### src/rtl/flags_pkg.sv
// Shared constants for the 8086 FLAGS register: bit positions, masks,
// control-op encoding and per-flag update-enable indices.
package flags_pkg;

   localparam int unsigned FLAGS_W = 16;
   localparam int unsigned CTL_W   = 3;
   localparam int unsigned UM_W    = 6;

   localparam int unsigned CF_BIT = 0;
   localparam int unsigned PF_BIT = 2;
   localparam int unsigned AF_BIT = 4;
   localparam int unsigned ZF_BIT = 6;
   localparam int unsigned SF_BIT = 7;
   localparam int unsigned TF_BIT = 8;
   localparam int unsigned IF_BIT = 9;
   localparam int unsigned DF_BIT = 10;
   localparam int unsigned OF_BIT = 11;

   localparam logic [FLAGS_W-1:0] FLAGS_WMASK = 16'h0FD5;
   localparam logic [FLAGS_W-1:0] FLAGS_RESET = 16'hF002;

   localparam int unsigned UM_CF = 0;
   localparam int unsigned UM_PF = 1;
   localparam int unsigned UM_AF = 2;
   localparam int unsigned UM_ZF = 3;
   localparam int unsigned UM_SF = 4;
   localparam int unsigned UM_OF = 5;

   typedef enum logic [CTL_W-1:0] {
      CTL_NOP = 3'd0,
      CTL_CLC = 3'd1,
      CTL_STC = 3'd2,
      CTL_CMC = 3'd3,
      CTL_CLI = 3'd4,
      CTL_STI = 3'd5,
      CTL_CLD = 3'd6,
      CTL_STD = 3'd7
   } flag_ctl_e;

   // x86 PF: set when the low result byte holds an even number of ones
   function automatic logic even_parity(input logic [7:0] b);
      return ~^b;
   endfunction

endpackage

### src/rtl/flags_save_stack.sv
// LIFO of FLAGS words used to save/restore flags on interrupt entry/exit.
// Illegal requests (push+pop together, push when full, pop when empty) pulse err.
module flags_save_stack
   import flags_pkg::*;
#(
   parameter int unsigned DEPTH = 4,
   parameter int unsigned CNT_W = $clog2(DEPTH + 1)
) (
   input  logic               clk,
   input  logic               rst,
   input  logic               push,
   input  logic               pop,
   input  logic [FLAGS_W-1:0] data,
   output logic [FLAGS_W-1:0] top_c,
   output logic               pop_ok_c,
   output logic [CNT_W-1:0]   count,
   output logic               full,
   output logic               empty,
   output logic               err
);

   localparam int unsigned PTR_W = (DEPTH > 1) ? $clog2(DEPTH) : 1;

   logic [FLAGS_W-1:0] mem [DEPTH];
   logic [CNT_W-1:0]   count_nxt;
   logic [CNT_W-1:0]   top_idx;
   logic               push_ok;
   logic               err_c;

   assign push_ok  = push & ~pop & ~full;
   assign pop_ok_c = pop & ~push & ~empty;
   assign err_c    = (push & pop) | (push & full) | (pop & empty);
   assign top_idx  = count - CNT_W'(1);
   assign top_c    = mem[top_idx[PTR_W-1:0]];

   always_comb begin
      count_nxt = count;
      if (push_ok)
         count_nxt = count + CNT_W'(1);
      else if (pop_ok_c)
         count_nxt = count - CNT_W'(1);
   end

   // Storage carries no reset; contents are meaningless once count drops.
   always_ff @(posedge clk) begin
      if (push_ok)
         mem[count[PTR_W-1:0]] <= data;
   end

   // full/empty are derived from the next count so they track count exactly.
   always_ff @(posedge clk or posedge rst) begin
      if (rst) begin
         count <= '0;
         full  <= 1'b0;
         empty <= 1'b1;
         err   <= 1'b0;
      end else begin
         count <= count_nxt;
         full  <= (count_nxt == CNT_W'(DEPTH));
         empty <= (count_nxt == '0);
         err   <= err_c;
      end
   end

endmodule

### src/rtl/status_flags_reg.sv
// 8086 FLAGS register: masked arithmetic updates, control-flag ops, POPF load
// and an optional save stack enabled by defining FLAGS_STACK_EN.
module status_flags_reg
   import flags_pkg::*;
#(
   parameter int unsigned DATA_W      = 16,
   parameter int unsigned STACK_DEPTH = 4
) (
   input  logic                               clk,
   input  logic                               rst,
   input  logic [DATA_W-1:0]                  alu_result,
   input  logic                               byte_op,
   input  logic                               carry_in,
   input  logic                               aux_carry_in,
   input  logic                               overflow_in,
   input  logic [UM_W-1:0]                    update_mask,
   input  logic [CTL_W-1:0]                   ctl_op,
   input  logic                               load_en,
   input  logic [FLAGS_W-1:0]                 load_data,
   input  logic                               push,
   input  logic                               pop,
   output logic [FLAGS_W-1:0]                 flags_out,
   output logic                               cf,
   output logic                               pf,
   output logic                               af,
   output logic                               zf,
   output logic                               sf,
   output logic                               tf,
   output logic                               if_flag,
   output logic                               df,
   output logic                               of,
   output logic [$clog2(STACK_DEPTH+1)-1:0]   stack_count,
   output logic                               stack_full,
   output logic                               stack_empty,
   output logic                               stack_err
);

   localparam int unsigned CNT_W = $clog2(STACK_DEPTH + 1);

   logic [FLAGS_W-1:0] flags;
   logic [FLAGS_W-1:0] flags_nxt;
   logic [FLAGS_W-1:0] arith;
   logic [FLAGS_W-1:0] stack_top;
   logic               pop_take;
   logic               byte_sel;
   logic               zf_c;
   logic               sf_c;
   flag_ctl_e          ctl;

   assign ctl      = flag_ctl_e'(ctl_op);
   assign byte_sel = byte_op | (DATA_W == 8);
   assign zf_c     = byte_sel ? (alu_result[7:0] == 8'h00) : (alu_result == '0);
   assign sf_c     = byte_sel ? alu_result[7] : alu_result[DATA_W-1];

`ifdef FLAGS_STACK_EN
   flags_save_stack #(
      .DEPTH (STACK_DEPTH),
      .CNT_W (CNT_W)
   ) u_stack (
      .clk      (clk),
      .rst      (rst),
      .push     (push),
      .pop      (pop),
      .data     (flags),
      .top_c    (stack_top),
      .pop_ok_c (pop_take),
      .count    (stack_count),
      .full     (stack_full),
      .empty    (stack_empty),
      .err      (stack_err)
   );
`else
   logic stack_unused;

   assign stack_unused = push ^ pop;
   assign stack_top    = FLAGS_RESET;
   assign pop_take     = 1'b0;
   assign stack_count  = CNT_W'(0);
   assign stack_full   = 1'b0;
   assign stack_empty  = 1'b1;
   assign stack_err    = 1'b0;
`endif

   // Arithmetic flags first, then the control op so it overrides CF.
   always_comb begin
      arith = flags;
      if (update_mask[UM_CF]) arith[CF_BIT] = carry_in;
      if (update_mask[UM_PF]) arith[PF_BIT] = even_parity(alu_result[7:0]);
      if (update_mask[UM_AF]) arith[AF_BIT] = aux_carry_in;
      if (update_mask[UM_ZF]) arith[ZF_BIT] = zf_c;
      if (update_mask[UM_SF]) arith[SF_BIT] = sf_c;
      if (update_mask[UM_OF]) arith[OF_BIT] = overflow_in;
      case (ctl)
         CTL_CLC: arith[CF_BIT] = 1'b0;
         CTL_STC: arith[CF_BIT] = 1'b1;
         CTL_CMC: arith[CF_BIT] = ~flags[CF_BIT];
         CTL_CLI: arith[IF_BIT] = 1'b0;
         CTL_STI: arith[IF_BIT] = 1'b1;
         CTL_CLD: arith[DF_BIT] = 1'b0;
         CTL_STD: arith[DF_BIT] = 1'b1;
         default: ;
      endcase

      flags_nxt = (arith & FLAGS_WMASK) | FLAGS_RESET;
      if (pop_take)
         flags_nxt = (stack_top & FLAGS_WMASK) | FLAGS_RESET;
      else if (load_en)
         flags_nxt = (load_data & FLAGS_WMASK) | FLAGS_RESET;
   end

   always_ff @(posedge clk or posedge rst) begin
      if (rst)
         flags <= FLAGS_RESET;
      else
         flags <= flags_nxt;
   end

   assign flags_out = flags;
   assign cf        = flags[CF_BIT];
   assign pf        = flags[PF_BIT];
   assign af        = flags[AF_BIT];
   assign zf        = flags[ZF_BIT];
   assign sf        = flags[SF_BIT];
   assign tf        = flags[TF_BIT];
   assign if_flag   = flags[IF_BIT];
   assign df        = flags[DF_BIT];
   assign of        = flags[OF_BIT];

endmodule

### config.mk
export PLATFORM = asap7
export DESIGN_NAME = status_flags_reg
export DESIGN_NICKNAME = d
export VERILOG_FILES = /design/src/rtl/flags_pkg.sv /design/src/rtl/flags_save_stack.sv /design/src/rtl/status_flags_reg.sv
export SDC_FILE = /design/constraint.sdc
export NUM_CORES = 1
export LEC_CHECK = 0
export BUFFER_PORTS_ARGS = -buffer_cell BUFx4_ASAP7_75t_R
export CAP_MARGIN = 15
export CORE_ASPECT_RATIO = 0.7
export CORE_UTILIZATION = 42
export CORNER = BC
export DETAILED_ROUTE_END_ITERATION = 16
export PLACE_DENSITY = 0.87
export REMOVE_ABC_BUFFERS = 1
export SYNTH_ARGS = -nofsm -noshare
export SYNTH_HDL_FRONTEND = slang
export SYNTH_SLANG_ARGS = --single-unit
### constraint.sdc
# times in ps, capacitances in fF
create_clock -name clk -period 170 [get_ports clk]
set_input_delay 0 -clock clk [delete_from_list [all_inputs] [get_ports clk]]
set_output_delay 0 -clock clk [all_outputs]
set_load 10 [all_outputs]
==> results of run 1 <==
## synth_stat cells, types with 2 or more instances
library cell   n  area share
NOR2x1         3       0.023
OR4x1          3       0.027
XNOR2x2        6       0.086
INVx1         16       0.062
OR3x1          6       0.047
AO21x1         8       0.062
AND2x2         4       0.031
DFFASRHQNx1    9        0.30
NAND2x1        4       0.031
OA211x2        2       0.021
OA21x2         8       0.073
BUFx2         22        0.14
## through the flow
step	power [W]	std cells	hold slack (ps)	utilization	area (um^2)
2_1_floorplan	0.000219	96	-4.54	-	10.2
3_3_place_gp	0.000291	184	17.1	0.688	17.0
3_5_place_dp	0.000294	184	16.9	0.688	17.0
4_1_cts	0.000361	204	1.13	0.747	18.5
5_1_grt	0.000369	204	0.340	0.747	18.5
6_report	0.000360	204	1.50	0.747	18.5
## final cells by class
class | instances | area, um^2 | share of cell area
Tie cell | 22 | 0.962 | 0.0521
Tap cell | 30 | 0.875 | 0.0474
Clock buffer | 4 | 0.292 | 0.0158
Multi-Input combinational cell | 48 | 5.09 | 0.275
Sequential cell | 9 | 3.41 | 0.185
Timing Repair Buffer | 74 | 7.09 | 0.384
Inverter | 17 | 0.758 | 0.0410
## timing repair
| action | 4_1_cts | 5_1_grt |
|---|---|---|
| setup endpoints to repair | 0 | 0 |
| hold buffers | 16 | 0 |
| hold endpoints to repair | 18 | 0 |
## worst paths after layout
| kind | start | to | cells after the start |
|---|---|---|---|
| min in group asynchronous | rst | flags_out[9] | 4 |
| min | load_data[2] | flags_out[2] | 3 |
| max | flags_out[0] | flags_out[0] | 4 |
| min reg2reg | flags_out[8] | flags_out[8] | 2 |
| max in group asynchronous | rst | flags_out[8] | 4 |
| max reg2reg | flags_out[0] | flags_out[0] | 4 |
## kinds of logic after synthesis
| group | Yosys count | synth area share |
|---|---|---|
| AO/OA/AOI/OAI | 20 | 0.182 |
| buffers and inverters | 41 | 0.234 |
| flip-flops | 9 | 0.304 |
| XOR/XNOR | 7 | 0.101 |
| AND/OR/NAND/NOR | 21 | 0.170 |
| other | 2 | 0.00780 |
## routing by layer
layer / share of wire / vias up / global-route usage
M2: 0.32 / 518 / 0.138
M5: 0.11 / 0 / 0.0511
M6: 0 / 0 / 0
M4: 0.12 / 34 / 0.0513
M7: 0 / - / 0
M3: 0.44 / 96 / 0.147
M1: - / 420 / -
## critical path, delay by kind of cell (launching register included)
kind,cells,cell delay [ps]
AND/OR/NAND/NOR,1,11
AO/OA/AOI/OAI,3,64
flip-flops,1,48
## report_power, final
group,internal (W),switching (W)
clock network,0.0000311,0.0000285
registers,0.0000763,0.00000485
logic,0.0000943,0.000124
total,0.000202,0.000158
==> impl_metrics.env, run 1 <==
export IMPL_status="finished, final reports clean"
export IMPL_grt_use_total=0.0777
export IMPL_cts_resized=0
export IMPL_end_kind="register"
export IMPL_drc=0
export IMPL_arrival_ps=152
export IMPL_drtPass1Iterations=2
export IMPL_rows=15
export IMPL_die_w_um=8.18
export IMPL_crit_type="reg2reg"
export IMPL_clockBufferDepth=2
export IMPL_cap_violations=0
export IMPL_place_gp_congestion=0.504
export IMPL_hpwl_um=270
export IMPL_core_area_um2=24.7
export IMPL_drt_iter0_drc=8
export IMPL_timing_fmax_mhz=7960
export IMPL_ant_nets=0
export IMPL_crit_fanout=3
export IMPL_cts_buffers=3
export IMPL_worstPathRequired_ps=197
export IMPL_htreeDepth=1
export IMPL_crit_path_start_kind="register"
export IMPL_p_leak_nw=10.5
export IMPL_p_per_area_nw_per_um2=19500
export IMPL_period_share=0.739
export IMPL_syn_inst=100
export IMPL_drive_gt1_frac=0.569
export IMPL_cts_sinks=9
export IMPL_slowest_stage="DFFASRHQNx1"
export IMPL_synthFlopType="DFFASRHQNx1"
export IMPL_n_antenna_cell=0
export IMPL_chipHeight_um=6.32
export IMPL_postCtsSetupBuffers=0
export IMPL_gr_total_overflow=0
export IMPL_cp_cell_sequence="NOR2x1, AO221x1, OA211x2, AO21x1"
export IMPL_routed_wl_um=307
export IMPL_layout_common_cells="BUFx4, BUFx2, INVx1"
export IMPL_slew_violations=0
export IMPL_ys_seq_area_frac=0.304
export IMPL_grt_setup_unrepaired="false"
export IMPL_grt_pass1_wl_um=500
export IMPL_ys_warn_count=1
export IMPL_finalSetupTns_ps=0
export IMPL_synth_distinct_cells=21
export IMPL_relSlewSlack=0.830
export IMPL_preCtsSetupSlack_ps=45.6
export IMPL_post_drt_wl_per_cell_um=1.50
export IMPL_cts_tree="built"
export IMPL_layout_nets=225
export IMPL_avgSynthCellArea_um2=0.112
export IMPL_cts_root_buffer="BUFx2"
export IMPL_period_minus_slack_ps=126
export IMPL_io_buffer_count=58
export IMPL_postSynth_asyncResetShare=1.00
export IMPL_die_area_um2=51.7
export IMPL_grt_pass1_vias=1178
export IMPL_ys_seq_elements=9
export IMPL_grt_max_degree=12
export IMPL_design_portCount=81
export IMPL_rrSetupSlack_ps=44
export IMPL_cpPeakStageDelay_ps=48
export IMPL_largest_reg_flops=9
export IMPL_holdCritPathClass="in2reg"
export IMPL_peakVddDrop_mv=3.69
export IMPL_worst_slew_pin_slew_ps=54.5
export IMPL_nFillCells=140
export IMPL_via_per_inst=5.24
export IMPL_syn_area_um2=11.2
export IMPL_path_clk_slew_ps=14
export IMPL_vias=1068
export IMPL_dr_wl_m3_um=135
export IMPL_m2_length_um=98
export IMPL_area_growth_pct=64.8
export IMPL_insertion_delay_ps=29
export IMPL_final_common_cell="BUFx4"
export IMPL_setup_viol=0
export IMPL_clock_skew_ps=0
export IMPL_m4_length_um=38
export IMPL_initial_core_util=0.454
export IMPL_setup_ws_ps=44.3
export IMPL_hold_viol_final=0
No activity file was read; power rests on OpenSTA's default activity.
==> run 2: changes to the inputs <==
--- a/config.mk
+++ b/config.mk
@@ -8,10 +8,10 @@
 export BUFFER_PORTS_ARGS = -buffer_cell BUFx4_ASAP7_75t_R
 export CAP_MARGIN = 15
 export CORE_ASPECT_RATIO = 0.7
-export CORE_UTILIZATION = 42
+export CORE_UTILIZATION = 39
 export CORNER = BC
 export DETAILED_ROUTE_END_ITERATION = 16
-export PLACE_DENSITY = 0.87
+export PLACE_DENSITY = 0.81
 export REMOVE_ABC_BUFFERS = 1
 export SYNTH_ARGS = -nofsm -noshare
 export SYNTH_HDL_FRONTEND = slang
==> constraint.sdc (replaced) <==
# times in ps, capacitances in fF
create_clock -name clk -period 120 [get_ports clk]
set_input_delay 0 -clock clk [delete_from_list [all_inputs] [get_ports clk]]
set_output_delay 0 -clock clk [all_outputs]
set_load 10 [all_outputs]
==> impl_metrics.env, run 2 (synthesis gave the netlist of run 1 again) <==
export IMPL_final_common_cell="BUFx4"
export IMPL_path_clk_slew_ps=13
export IMPL_place_gp_congestion=0.534
export IMPL_layout_common_cells="BUFx4, BUFx2, INVx1, TIEHIx1, DFFASRHQNx1"
export IMPL_rrSetupSlack_ps=-0.1
export IMPL_drtPass1Iterations=4
export IMPL_cts_tree="built"
export IMPL_arrival_ps=146
export IMPL_status="complete, but fails checks"
export IMPL_rows=16
export IMPL_htreeDepth=1
export IMPL_cts_root_buffer="BUFx2"
export IMPL_hpwl_um=252
export IMPL_vias=1042
export IMPL_layout_nets=224
export IMPL_finalPower_w=0.000510
export IMPL_relSlewSlack=0.835
export IMPL_chipHeight_um=6.49
export IMPL_hold_start="load_data[7]"
export IMPL_cap_violations=0
export IMPL_die_area_um2=54.5
export IMPL_holdPathEnd="flags_out[7]"
export IMPL_violations="negative setup slack"
export IMPL_r2r_cells=4
export IMPL_finalSetupTns_ps=-0.133
export IMPL_die_w_um=8.41
export IMPL_drive_gt1_frac=0.572
export IMPL_p_leak_nw=10.6
export IMPL_crit_fanout=2
export IMPL_worstPathRequired_ps=146
export IMPL_io_buffer_count=58
export IMPL_crit_path_start_kind="register"
export IMPL_clock_skew_ps=0
export IMPL_r2r_start="flags_out[0]"
export IMPL_grt_use_total=0.0672
export IMPL_drt_iter0_drc=9
export IMPL_crit_start="flags_out[0]"
export IMPL_design_portCount=81
export IMPL_p_per_area_nw_per_um2=27400
export IMPL_r2r_end="flags_out[0]"
export IMPL_period_share=1.00
export IMPL_drc=0
export IMPL_n_antenna_cell=0
export IMPL_grt_pass1_vias=1168
export IMPL_core_area_um2=27.5
export IMPL_grt_pass1_wl_um=461
export IMPL_cts_sinks=9
export IMPL_cts_buffers=3
export IMPL_postCtsSetupBuffers=0
export IMPL_setup_viol=1
export IMPL_hold_viol_final=0
export IMPL_worst_slew_pin_slew_ps=52.9
export IMPL_insertion_delay_ps=28
export IMPL_grt_setup_unrepaired="true"
export IMPL_period_minus_slack_ps=120
export IMPL_end_kind="register"
export IMPL_timing_fmax_mhz=8320
export IMPL_largest_reg_flops=9
export IMPL_area_growth_pct=65.8
export IMPL_ant_nets=0
export IMPL_clockBufferDepth=2
export IMPL_slew_violations=0
export IMPL_whs_path_depth=3
export IMPL_grt_max_degree=12
export IMPL_via_per_inst=5.08
export IMPL_post_drt_wl_per_cell_um=1.37
export IMPL_setup_ws_ps=-0.133
export IMPL_gr_total_overflow=0
export IMPL_crit_type="reg2reg"
export IMPL_routed_wl_um=280
export IMPL_holdCritPathClass="in2reg"
export IMPL_initial_core_util=0.407
export IMPL_peakVddDrop_mv=5.35
run 2: cell types whose count changed in the layout (fill, tap and decap cells not counted):
cell / change
BUFx2: -2
BUFx3: +1
BUFx4: -2
BUFx6f: +2
INVx1: -1
INVx3: +1
run 2: critical path: stages, from the launching register on:
cell         delay (ps)
DFFASRHQNx1          45
NOR2x1                9
AO221x1              22
OA211x2              25
AO21x1               16
run 2: cell type report:
| cell class | count | area [um^2] |
|---|---|---|
| Clock buffer | 4 | 0.292 |
| Fill cell | 146 | 8.94 |
| Inverter | 17 | 0.787 |
| Multi-Input combinational cell | 48 | 5.09 |
| Sequential cell | 9 | 3.41 |
| Tap cell | 32 | 0.933 |
| Tie cell | 22 | 0.962 |
| Timing Repair Buffer | 73 | 7.12 |
run 2: how the worst max path moves through the flow:
stage,end,slack [ps],cells past startpoint
final,flags_out[0],-0.1,4
after global routing,flags_out[0],-3,4
after global placement,flags_out[0],1,4
after CTS,flags_out[0],-1,4
after floorplan,flags_out[10],-41,4
after detailed placement,flags_out[0],-2,4
run 2: routing by layer:
| layer | wire (um) | GRT usage |
|---|---|---|
| M2 | 79 | 0.114 |
| M3 | 124 | 0.130 |
| M4 | 52 | 0.0599 |
| M5 | 23 | 0.0293 |
| M6 | 0 | 0 |
| M7 | 0 | 0 |
run 2: timing repair:
action / in CTS / in global routing
hold endpoints to repair: 18 / 0
pin swaps: 1 / 0
endpoints found under the setup margin: 3 / 3
gates resized for setup: 5 / 1
hold buffers: 14 / 0
run 2: power breakdown:
part / internal [W] / leakage [nW] / switching, W
logic: 0.000136 / 9.38 / 0.000177
registers: 0.000108 / 1.08 / 0.00000645
clock network: 0.0000440 / 0.174 / 0.0000387
total: 0.000288 / 10.6 / 0.000222
run 2: stage by stage:
step                utilization  area [um^2]  worst slack (ps)  hold WS (ps)  instances
global placement          0.623         17.2              1.05          17.0        187
finish                    0.675         18.6            -0.133         0.594        205
global route              0.675         18.6             -2.89         0.328        205
detailed placement        0.623         17.2             -2.23          16.6        187
floorplan                     -         10.2             -40.7         -4.54         96
CTS                       0.675         18.6             -1.04         0.250        205
==> run 3: changes to the inputs <==
--- a/config.mk
+++ b/config.mk
@@ -7,11 +7,12 @@
 export LEC_CHECK = 0
 export BUFFER_PORTS_ARGS = -buffer_cell BUFx4_ASAP7_75t_R
 export CAP_MARGIN = 15
-export CORE_ASPECT_RATIO = 0.7
-export CORE_UTILIZATION = 39
+export CORE_ASPECT_RATIO = 0.8
+export CORE_UTILIZATION = 42
 export CORNER = BC
 export DETAILED_ROUTE_END_ITERATION = 16
-export PLACE_DENSITY = 0.81
+export PLACE_DENSITY = 0.87
+export RECOVER_POWER = 100
 export REMOVE_ABC_BUFFERS = 1
 export SYNTH_ARGS = -nofsm -noshare
 export SYNTH_HDL_FRONTEND = slang
==> constraint.sdc (replaced) <==
# times in ps, capacitances in fF
create_clock -name clk -period 150 [get_ports clk]
set_input_delay 0 -clock clk [delete_from_list [all_inputs] [get_ports clk]]
set_output_delay 0 -clock clk [all_outputs]
set_load 10 [all_outputs]
==> impl_metrics.env, run 3 (synthesis gave the netlist of run 1 again) <==
export IMPL_instances_no_fill=203
export IMPL_cts_tree="built"
export IMPL_end_kind="register"
export IMPL_fin_util=0.719
export IMPL_largest_reg_flops=9
export IMPL_hpwl_um=248
export IMPL_hold_viol_final=0
export IMPL_die_w_um=7.78
export IMPL_switching_share=0.449
export IMPL_gr_total_overflow=0
export IMPL_p_leak_nw=9.75
export IMPL_holdCritPathClass="in2reg"
export IMPL_period_share=0.840
export IMPL_nFillCells=138
export IMPL_rows=16
export IMPL_p_per_area_nw_per_um2=21900
export IMPL_area_growth_pct=58.6
export IMPL_crit_type="reg2reg"
export IMPL_grt_pass1_wl_um=462
export IMPL_timing_fmax_mhz=7940
export IMPL_post_drt_wl_per_cell_um=1.40
export IMPL_intPower_w=0.000215
export IMPL_htreeDepth=1
export IMPL_drt_iter0_drc=17
export IMPL_m4_length_um=53
export IMPL_period_minus_slack_ps=126
export IMPL_die_area_um2=51.5
export IMPL_grt_max_degree=12
export IMPL_worstPathRequired_ps=175
export IMPL_peakVddDrop_mv=8.72
export IMPL_cap_violations=0
export IMPL_netSwitchingPower_w=0.000175
export IMPL_clock_skew_ps=0
export IMPL_cts_root_buffer="BUFx2"
export IMPL_relSlewSlack=0.829
export IMPL_initial_core_util=0.453
export IMPL_finalSetupTns_ps=0
export IMPL_via_per_inst=4.93
export IMPL_placed_cells=186
export IMPL_design_portCount=81
export IMPL_grt_pass1_vias=1133
export IMPL_n_antenna_cell=0
export IMPL_power_frac_seq=0.236
export IMPL_crit_fanout=3
export IMPL_dr_max_layer_used="M5"
export IMPL_final_common_cell="BUFx4"
export IMPL_layout_common_cells="BUFx4, BUFx2, INVx1"
export IMPL_slew_violations=0
export IMPL_combPwrFrac=0.597
export IMPL_drtPass1Iterations=4
export IMPL_ff_latch_area_um2=3.41
export IMPL_cts_buffers=3
export IMPL_crit_path_start_kind="register"
export IMPL_status="finished, final reports clean"
export IMPL_power_frac_clock=0.166
export IMPL_setup_viol=0
export IMPL_chipHeight_um=6.62
export IMPL_finalPower_w=0.000389
export IMPL_multiInputGateArea_um2=5.09
export IMPL_worst_slew_pin_slew_ps=54.7
export IMPL_grt_use_total=0.0716
export IMPL_routed_wl_um=284
export IMPL_insertion_delay_ps=28
export IMPL_dr_wl_m3_um=122
export IMPL_arrival_ps=151
export IMPL_m2_length_um=85
export IMPL_grt_setup_unrepaired="false"
export IMPL_place_gp_congestion=0.514
export IMPL_cts_resized=0
export IMPL_layout_nets=222
export IMPL_drc=0
export IMPL_drive_gt1_frac=0.561
export IMPL_cts_sinks=9
export IMPL_core_area_um2=24.7
export IMPL_holdWs_ps=0.689
export IMPL_path_clk_slew_ps=12
export IMPL_ant_nets=0
export IMPL_io_buffer_count=58
export IMPL_clockBufferDepth=2
export IMPL_vias=1001
==> run 3: final timing paths <==
| kind | end | slack [ps] | depth (start not counted) | start |
|---|---|---|---|---|
| setup / recovery | flags_out[0] | 24 | 4 | flags_out[0] |
| setup reg to reg | flags_out[0] | 24 | 4 | flags_out[0] |
| hold / removal | flags_out[6] | 0.7 | 4 | load_data[6] |
| hold reg to reg | flags_out[8] | 48 | 2 | flags_out[8] |
| max in group asynchronous | flags_out[6] | 127 | 4 | rst |
| min in group asynchronous | flags_out[2] | 11 | 4 | rst |
==> run 3: routing by layer <==
layer  GRT usage  up-vias
M1             -      414
M2         0.119      476
M3         0.141       85
M4        0.0616       26
M5        0.0331        0
M6             0        0
M7             0        -
==> run 3: cell type report <==
class	instances	share of cell area
flip-flops and latches	9	0.192
inverters	17	0.0426
multi-input cells	48	0.286
clock buffers	4	0.0164
tie cells	22	0.0541
well taps	32	0.0525
repair buffers	71	0.357
==> run 3: repair_timing <==
| item | 4_1_cts | 5_1_grt |
|---|---|---|
| hold endpoints to repair | 18 | 0 |
| hold buffers | 13 | 0 |
| setup buffers | 0 | 0 |
==> run 3: critical path, cell delays in order (launching register included) <==
cell	delay [ps]
DFFASRHQNx1	47
NOR2x1	12
AO221x1	22
OA211x2	25
AO21x1	16
==> run 3: per-stage QoR <==
stage                     instance area (um^2)  worst slack [ps]
after floorplan                           10.2             -10.7
after global placement                    17.1              28.0
after detailed placement                  17.1              24.7
after CTS                                 18.3              23.6
after global routing                      17.8              20.0
final                                     17.8              24.0
==> run 3: power by group through the flow <==
stage               registers, W  logic [W]  clock network [W]
finish                 0.0000920   0.000233          0.0000647
floorplan              0.0000930   0.000156                  0
global placement       0.0000935   0.000235                  0
CTS                    0.0000921   0.000246          0.0000658
global route           0.0000925   0.000239          0.0000679
detailed placement     0.0000936   0.000238                  0
